[src/rtl/vga_scan_ctrl.sv]
// VGA raster scan controller: h/v timing, one-ahead frame-buffer addressing,
// and a two-stage registered pipeline driving hsync/vsync/de/pixel/frame_start.
module vga_scan_ctrl #(
    parameter int H_ACTIVE        = 640,
    parameter int H_FP            = 16,
    parameter int H_SYNC          = 96,
    parameter int H_BP            = 48,
    parameter int V_ACTIVE        = 480,
    parameter int V_FP            = 10,
    parameter int V_SYNC          = 2,
    parameter int V_BP            = 33,
    parameter int PIXEL_DEPTH     = 8,
    parameter int SYNC_ACTIVE_LOW = 1,
    localparam int PIXEL_ADDR_WIDTH = $clog2(H_ACTIVE * V_ACTIVE)
) (
    input  logic                        pxclk,
    input  logic                        rst,
    input  logic                        en,
    output logic [PIXEL_ADDR_WIDTH-1:0] px_addr,
    input  logic [PIXEL_DEPTH-1:0]      px_data,
    output logic                        hsync,
    output logic                        vsync,
    output logic                        de,
    output logic [PIXEL_DEPTH-1:0]      pixel,
    output logic                        frame_start
);

    localparam int H_TOTAL = H_ACTIVE + H_FP + H_SYNC + H_BP;
    localparam int V_TOTAL = V_ACTIVE + V_FP + V_SYNC + V_BP;
    localparam int HW      = $clog2(H_TOTAL);
    localparam int VW      = $clog2(V_TOTAL);
    localparam int AW      = PIXEL_ADDR_WIDTH;

    localparam logic [HW-1:0] H_LAST       = HW'(H_TOTAL - 1);
    localparam logic [HW-1:0] H_ACT        = HW'(H_ACTIVE);
    localparam logic [HW-1:0] H_ACT_LAST   = HW'(H_ACTIVE - 1);
    localparam logic [HW-1:0] H_SYNC_BEGIN = HW'(H_ACTIVE + H_FP);
    localparam logic [HW-1:0] H_SYNC_END   = HW'(H_ACTIVE + H_FP + H_SYNC);
    localparam logic [VW-1:0] V_LAST       = VW'(V_TOTAL - 1);
    localparam logic [VW-1:0] V_ACT        = VW'(V_ACTIVE);
    localparam logic [VW-1:0] V_ACT_LAST   = VW'(V_ACTIVE - 1);
    localparam logic [VW-1:0] V_SYNC_BEGIN = VW'(V_ACTIVE + V_FP);
    localparam logic [VW-1:0] V_SYNC_END   = VW'(V_ACTIVE + V_FP + V_SYNC);

    // Idle (non-pulse) level of hsync/vsync.
    localparam logic SYNC_IDLE = (SYNC_ACTIVE_LOW != 0);

    // Stage 0: raster counters and frame-buffer address
    logic [HW-1:0] h_cnt_q, h_cnt_d;
    logic [VW-1:0] v_cnt_q, v_cnt_d;
    logic [AW-1:0] addr_cnt_q, addr_cnt_d;
    logic          active0, hs0, vs0, first0, last0;

    // Stage 1: decoded timing
    logic active1_q, active1_d;
    logic hs1_q, hs1_d;
    logic vs1_q, vs1_d;
    logic first1_q, first1_d;

    // Stage 2: pins
    logic                   de_q, de_d;
    logic [PIXEL_DEPTH-1:0] pixel_q, pixel_d;
    logic                   hsync_q, hsync_d;
    logic                   vsync_q, vsync_d;
    logic                   frame_start_q, frame_start_d;

    always_comb begin
        active0 = (h_cnt_q < H_ACT) && (v_cnt_q < V_ACT);
        hs0     = (h_cnt_q >= H_SYNC_BEGIN) && (h_cnt_q < H_SYNC_END);
        vs0     = (v_cnt_q >= V_SYNC_BEGIN) && (v_cnt_q < V_SYNC_END);
        first0  = (h_cnt_q == '0) && (v_cnt_q == '0);
        last0   = (h_cnt_q == H_ACT_LAST) && (v_cnt_q == V_ACT_LAST);
    end

    always_comb begin
        // NOTE: every _d gets a value on every path so no latch is inferred.
        h_cnt_d       = '0;
        v_cnt_d       = '0;
        addr_cnt_d    = '0;
        active1_d     = 1'b0;
        hs1_d         = 1'b0;
        vs1_d         = 1'b0;
        first1_d      = 1'b0;
        de_d          = 1'b0;
        pixel_d       = '0;
        hsync_d       = SYNC_IDLE;
        vsync_d       = SYNC_IDLE;
        frame_start_d = 1'b0;

        // Scan disabled leaves everything at its reset value, so re-enabling
        // always restarts cleanly at pixel (0,0) with an empty pipeline.
        if (en) begin
            if (h_cnt_q == H_LAST) begin
                h_cnt_d = '0;
                v_cnt_d = (v_cnt_q == V_LAST) ? '0 : v_cnt_q + VW'(1);
            end else begin
                h_cnt_d = h_cnt_q + HW'(1);
                v_cnt_d = v_cnt_q;
            end

            // Blanking holds the address, which already points at the next
            // visible pixel, so no multiply is needed at line starts.
            if (last0) begin
                addr_cnt_d = '0;
            end else if (active0) begin
                addr_cnt_d = addr_cnt_q + AW'(1);
            end else begin
                addr_cnt_d = addr_cnt_q;
            end

            active1_d = active0;
            hs1_d     = hs0;
            vs1_d     = vs0;
            first1_d  = first0;

            // px_data now belongs to the pixel held in stage 1.
            de_d          = active1_q;
            pixel_d       = active1_q ? px_data : '0;
            hsync_d       = hs1_q ^ SYNC_IDLE;
            vsync_d       = vs1_q ^ SYNC_IDLE;
            frame_start_d = first1_q;
        end
    end

    always_ff @(posedge pxclk) begin
        // NOTE: sequential state uses non-blocking assignments only.
        if (rst) begin
            h_cnt_q       <= '0;
            v_cnt_q       <= '0;
            addr_cnt_q    <= '0;
            active1_q     <= 1'b0;
            hs1_q         <= 1'b0;
            vs1_q         <= 1'b0;
            first1_q      <= 1'b0;
            de_q          <= 1'b0;
            pixel_q       <= '0;
            hsync_q       <= SYNC_IDLE;
            vsync_q       <= SYNC_IDLE;
            frame_start_q <= 1'b0;
        end else begin
            h_cnt_q       <= h_cnt_d;
            v_cnt_q       <= v_cnt_d;
            addr_cnt_q    <= addr_cnt_d;
            active1_q     <= active1_d;
            hs1_q         <= hs1_d;
            vs1_q         <= vs1_d;
            first1_q      <= first1_d;
            de_q          <= de_d;
            pixel_q       <= pixel_d;
            hsync_q       <= hsync_d;
            vsync_q       <= vsync_d;
            frame_start_q <= frame_start_d;
        end
    end

    assign px_addr     = addr_cnt_q;
    assign de          = de_q;
    assign pixel       = pixel_q;
    assign hsync       = hsync_q;
    assign vsync       = vsync_q;
    assign frame_start = frame_start_q;

endmodule
[config.mk]
export PLATFORM = ihp-sg13g2
export DESIGN_NAME = vga_scan_ctrl
export DESIGN_NICKNAME = d
export VERILOG_FILES = /design/src/rtl/vga_scan_ctrl.sv
export SDC_FILE = /design/constraint.sdc
export NUM_CORES = 1
export LEC_CHECK = 0
export BUFFER_PORTS_ARGS = -buffer_cell sg13g2_buf_4
export CORE_ASPECT_RATIO = 1.75
export CORE_UTILIZATION = 41
export CTS_CLUSTER_SIZE = 5
export DETAILED_ROUTE_END_ITERATION = 6
export PLACE_DENSITY_LB_ADDON = 0.12
export SKIP_CTS_REPAIR_TIMING = 1
export SLEW_MARGIN = 20
export SYNTH_ARGS = -nofsm -noshare
export SYNTH_HDL_FRONTEND = slang
export SYNTH_SLANG_ARGS = --single-unit
[constraint.sdc]
create_clock -name pxclk -period 1.96 [get_ports pxclk]
set_clock_uncertainty 0.2 [all_clocks]
set_input_delay 0.49 -clock pxclk [delete_from_list [all_inputs] [get_ports pxclk]]
set_output_delay 0.49 -clock pxclk [all_outputs]
set_load 0.005 [all_outputs]
* Word-level counts from Yosys, hierarchy flattened
Cells that the tools add are included.
Word-level totals: register bits 55, input port bits 11, output and inout bits 31
Cells by class: add/sub/neg operators 3, order comparisons 6, eq/ne operators 4, muxes and demuxes 1, bitwise logic cells 4, reductions and logical operators 11
Operators by type and width (count):
- $eq 10x10->1 const B | 3
- $add 10x1->10 const B | 2
- $logic_not 10->1 | 2
- $lt 10x10->1 const B | 2
- $lt 10x9->1 const B | 2
- $add 19x1->19 const B | 1
- $eq 10x9->1 const B | 1
- $ge 10x10->1 const B | 1
- $ge 10x9->1 const B | 1
- $mux 10 | 1
- $reduce_or 3->1 | 3
- $logic_and 1x1->1 | 5
- $not 1->1 | 4
- $reduce_or 2->1 | 1

* Longest topological paths before layout
depth after elaboration 3, mapped depth 7

* Worst setup path before layout
OpenSTA, ideal clock, no wires.
kind input -> register, start point input port rst, end point register first1_q, data arrival time 1105 ps, slack 534 ps, stages 5, path buffers 1, cell sequence nand2b_1 buf_1 or3_1 nor4_1 and4_1
On the way: longest elaborated chain between the ends 1
Ends and longest elaborated chain:
- start: declaration | RTL line 17 | input logic rst,
- $reduce_or 2->1 (no line)
- end signal: assignment | RTL line 147 | first1_q <= first1_d;
- end: declaration | RTL line 58 | logic first1_q, first1_d;
No other way between the ends. A chain may end at the register's enable or synchronous reset.

* Final worst setup path
start point register h_cnt_q[7], end point register addr_cnt_q[7], in the netlist px_addr[7]
On the way: longest elaborated chain between the ends 3
Ends and longest elaborated chain:
- start: declaration | RTL line 49 | logic [HW-1:0] h_cnt_q, h_cnt_d;
- start signal: assignment | RTL line 141 | h_cnt_q <= h_cnt_d;
- branches (longest 3 deep; another with $lt 10x10->1)
- end signal: assignment | RTL line 143 | addr_cnt_q <= addr_cnt_d;
- end: declaration | RTL line 51 | logic [AW-1:0] addr_cnt_q, addr_cnt_d;
Parallel ways; which one is timed is not known.

==> results.sh <==
export IMPL_status="complete, no violations"
export IMPL_ys_flop_type="dfrbpq_1"
export IMPL_slew_viol_final=0
export IMPL_synthCells=238
export IMPL_routed_wire_length_per_instance_um=21.5
export IMPL_whs_ps=51.1
export IMPL_seqPwrFrac_pct=77.0
export IMPL_cpMaxStageDelayCell="and4_1"
export IMPL_dieArea_um2=20300
export IMPL_max_vdd_ir_drop_v=0.00819
export IMPL_clkTransAtPathRegs_ps=50
export IMPL_avgSynthCellArea_um2=19.5
export IMPL_crit_required_ps=1870
export IMPL_synth_top_area_cell="dfrbpq_1"
export IMPL_start_kind="register"
export IMPL_antenna_cells=0
export IMPL_yosysUniqueCellTypes=27
export IMPL_syn_to_final_growth_pct=23.1
export IMPL_power_frac_clock_pct=20.4
export IMPL_synth_most_common_cell="dfrbpq_1"
export IMPL_arrival_ps=1510
export IMPL_hold_viol=0
export IMPL_p_leak_nw=348
export IMPL_sw_frac_of_total_pct=13.5
export IMPL_cts_tree="done"
export IMPL_crit_chain="o21ai_1 -> and4_1 -> buf_1 -> nand4_1 -> xor2_1 -> nor2_1"
export IMPL_synth_seq_cells=55
export IMPL_clock_tree_root_cell="buf_4"
export IMPL_drv_fanout=0
export IMPL_grt_remaining_overflow=0
export IMPL_wl_um=7410
export IMPL_ioPinCount=42
export IMPL_hold_path_class="reg -> reg"
export IMPL_slew_limit_headroom_pct=84.5
export IMPL_clock_sinks=55
export IMPL_drt_first_iter_violations=101
export IMPL_setup_viol=0
export IMPL_synth_common_cells="dfrbpq_1, nor2_1, xor2_1"
export IMPL_die_y_um=176
export IMPL_drtPass1Iterations=4
export IMPL_cts_buffers_inserted=9
export IMPL_grt_max_degree=9
export IMPL_critPathMaxStageDelay_ps=310
export IMPL_p_int_mw=1.71
export IMPL_core_area_um2=10900
export IMPL_port_buffers=41
export IMPL_yosys_warnings=1
export IMPL_grt_pass1_wl_um=12000
export IMPL_fill_cells=627
export IMPL_period_minus_slack_ps=1600
export IMPL_layout_nets=356
export IMPL_power_switching_mw=0.266
export IMPL_gp_congestion=0.472
export IMPL_rsz0062_at_grt="false"
export IMPL_tns_ps=0
export IMPL_initial_core_util_pct=42.6
export IMPL_tightest_slew_ps=389
export IMPL_ys_top_cells_by_area="dfrbpq_1, xor2_1, nor2_1, xnor2_1, nand4_1"
export IMPL_viasPerCell=5.10
export IMPL_clkLatencyLatePin_ps=230
export IMPL_power_density_nw_per_um2=345
export IMPL_row_count=36
export IMPL_worstSetupPathType="reg -> reg"
export IMPL_synth_top_area_share_pct=57.9
export IMPL_worstSetupEndpointType="register"
export IMPL_well_tap_count=0
export IMPL_num_vias=1753
export IMPL_grt_pass1_vias=1794
export IMPL_ant_nets=0
export IMPL_yosysSeqAreaShare_pct=57.9
export IMPL_drive_above_1_share_pct=18.0
export IMPL_fin_crit_sh_pct=81.5
export IMPL_drc=0
export IMPL_worstPathMaxFanout=8
export IMPL_antenna_found_initial=0
export IMPL_fmaxAchievable_ghz=0.626
export IMPL_drv_cap=0
export IMPL_dp_hpwl_um=5750
export IMPL_p_comb_share_pct=2.6
export IMPL_die_w_um=116
export IMPL_cts_buffer_depth=2
export IMPL_h_tree_depth=3
export IMPL_syn_area_um2=4650
export IMPL_grt_usage_pct=5.43
cells in the final DEF, fill, tap and decap left out, types with 6 or more instances in the layout:
| cell | instances |
|---|---|
| tiehi | 55 |
| nand2_1 | 15 |
| nand4_1 | 15 |
| buf_1 | 8 |
| nor3_1 | 6 |
| dfrbpq_1 | 55 |
| xor2_1 | 26 |
| and4_1 | 9 |
| nand3_1 | 8 |
| xnor2_1 | 12 |
| nor2_1 | 31 |
| buf_4 | 50 |
| nor2_2 | 10 |
| and2_1 | 16 |
final timing paths:
path | from | end | slack [ps] | cells after the start
max | h_cnt_q[7] | px_addr[7] | 360 | 6
min | hs1_q | hsync | 50 | 1
max reg2reg | h_cnt_q[7] | px_addr[7] | 360 | 6
min reg2reg | hs1_q | hsync | 50 | 1
critical path: cells and delay by family (launching register included):
| kind | cells | cell delay [ps] |
|---|---|---|
| buffers and inverters | 1 | 210 |
| AND/OR/NAND/NOR | 3 | 530 |
| flip-flops | 1 | 250 |
| XOR/XNOR | 1 | 130 |
| AO/OA/AOI/OAI | 1 | 160 |
per-layer routing:
metal,up-vias,GRT usage [%],routed length [um],share of wire (%)
Metal2,722,16.4,4600,62
Metal1,1007,-,-,-
Metal5,-,0,0,0
Metal3,24,6.72,2690,36
Metal4,0,0,115,1.6
power groups by stage:
stage	Combinational [mW]	Sequential [mW]	Clock, mW
after floorplan	0.0329	1.54	0
after global placement	0.0502	1.54	0
after detailed placement	0.0509	1.54	0
after CTS	0.0509	1.52	0.424
after global routing	0.0587	1.52	0.462
final	0.0515	1.52	0.404
metrics by stage:
stage / cells / cell area (um2) / power [mW] / worst slack [ps] / util, %
final: 344 / 5720 / 1.98 / 362 / 52.5
after global placement: 334 / 5590 / 1.59 / 355 / 51.2
after CTS: 344 / 5720 / 1.99 / 342 / 52.5
after global routing: 344 / 5720 / 2.04 / 182 / 52.5
after floorplan: 292 / 5040 / 1.57 / 534 / -
after detailed placement: 334 / 5590 / 1.59 / 363 / 51.2
kinds of logic (layout without fill, tap and decap cells):
kind of cell	Yosys count	count (layout)	synth area share, %
buffers and inverters	12	64	3.00
and+or+nand+nor	128	128	26.3
other	1	55	0.156
xor gates and xnor gates	38	38	11.9
DFF	55	55	57.9
AOI/OAI and AO/OA	4	4	0.780
sequential cells by signal, summed over array words and instances, names as in the netlist:
signal,count
hsync,1
active1_q,1
px_addr,19
vsync,1
frame_start,1
hs1_q,1
v_cnt_q,10
first1_q,1
pixel,8
de,1
h_cnt_q,10
vs1_q,1
cell type report:
| type | instances | area (um2) | share of cell area [%] |
|---|---|---|---|
| clock inverters | 1 | 5.44 | 0.0951 |
| tie cells | 55 | 399 | 6.98 |
| inverters | 4 | 21.8 | 0.380 |
| multi-input cells | 170 | 1810 | 31.6 |
| clock buffers | 9 | 131 | 2.28 |
| repair buffers | 50 | 662 | 11.6 |
| flip-flops and latches | 55 | 2690 | 47.1 |
Note: power is estimated with default switching activity, not from simulation.
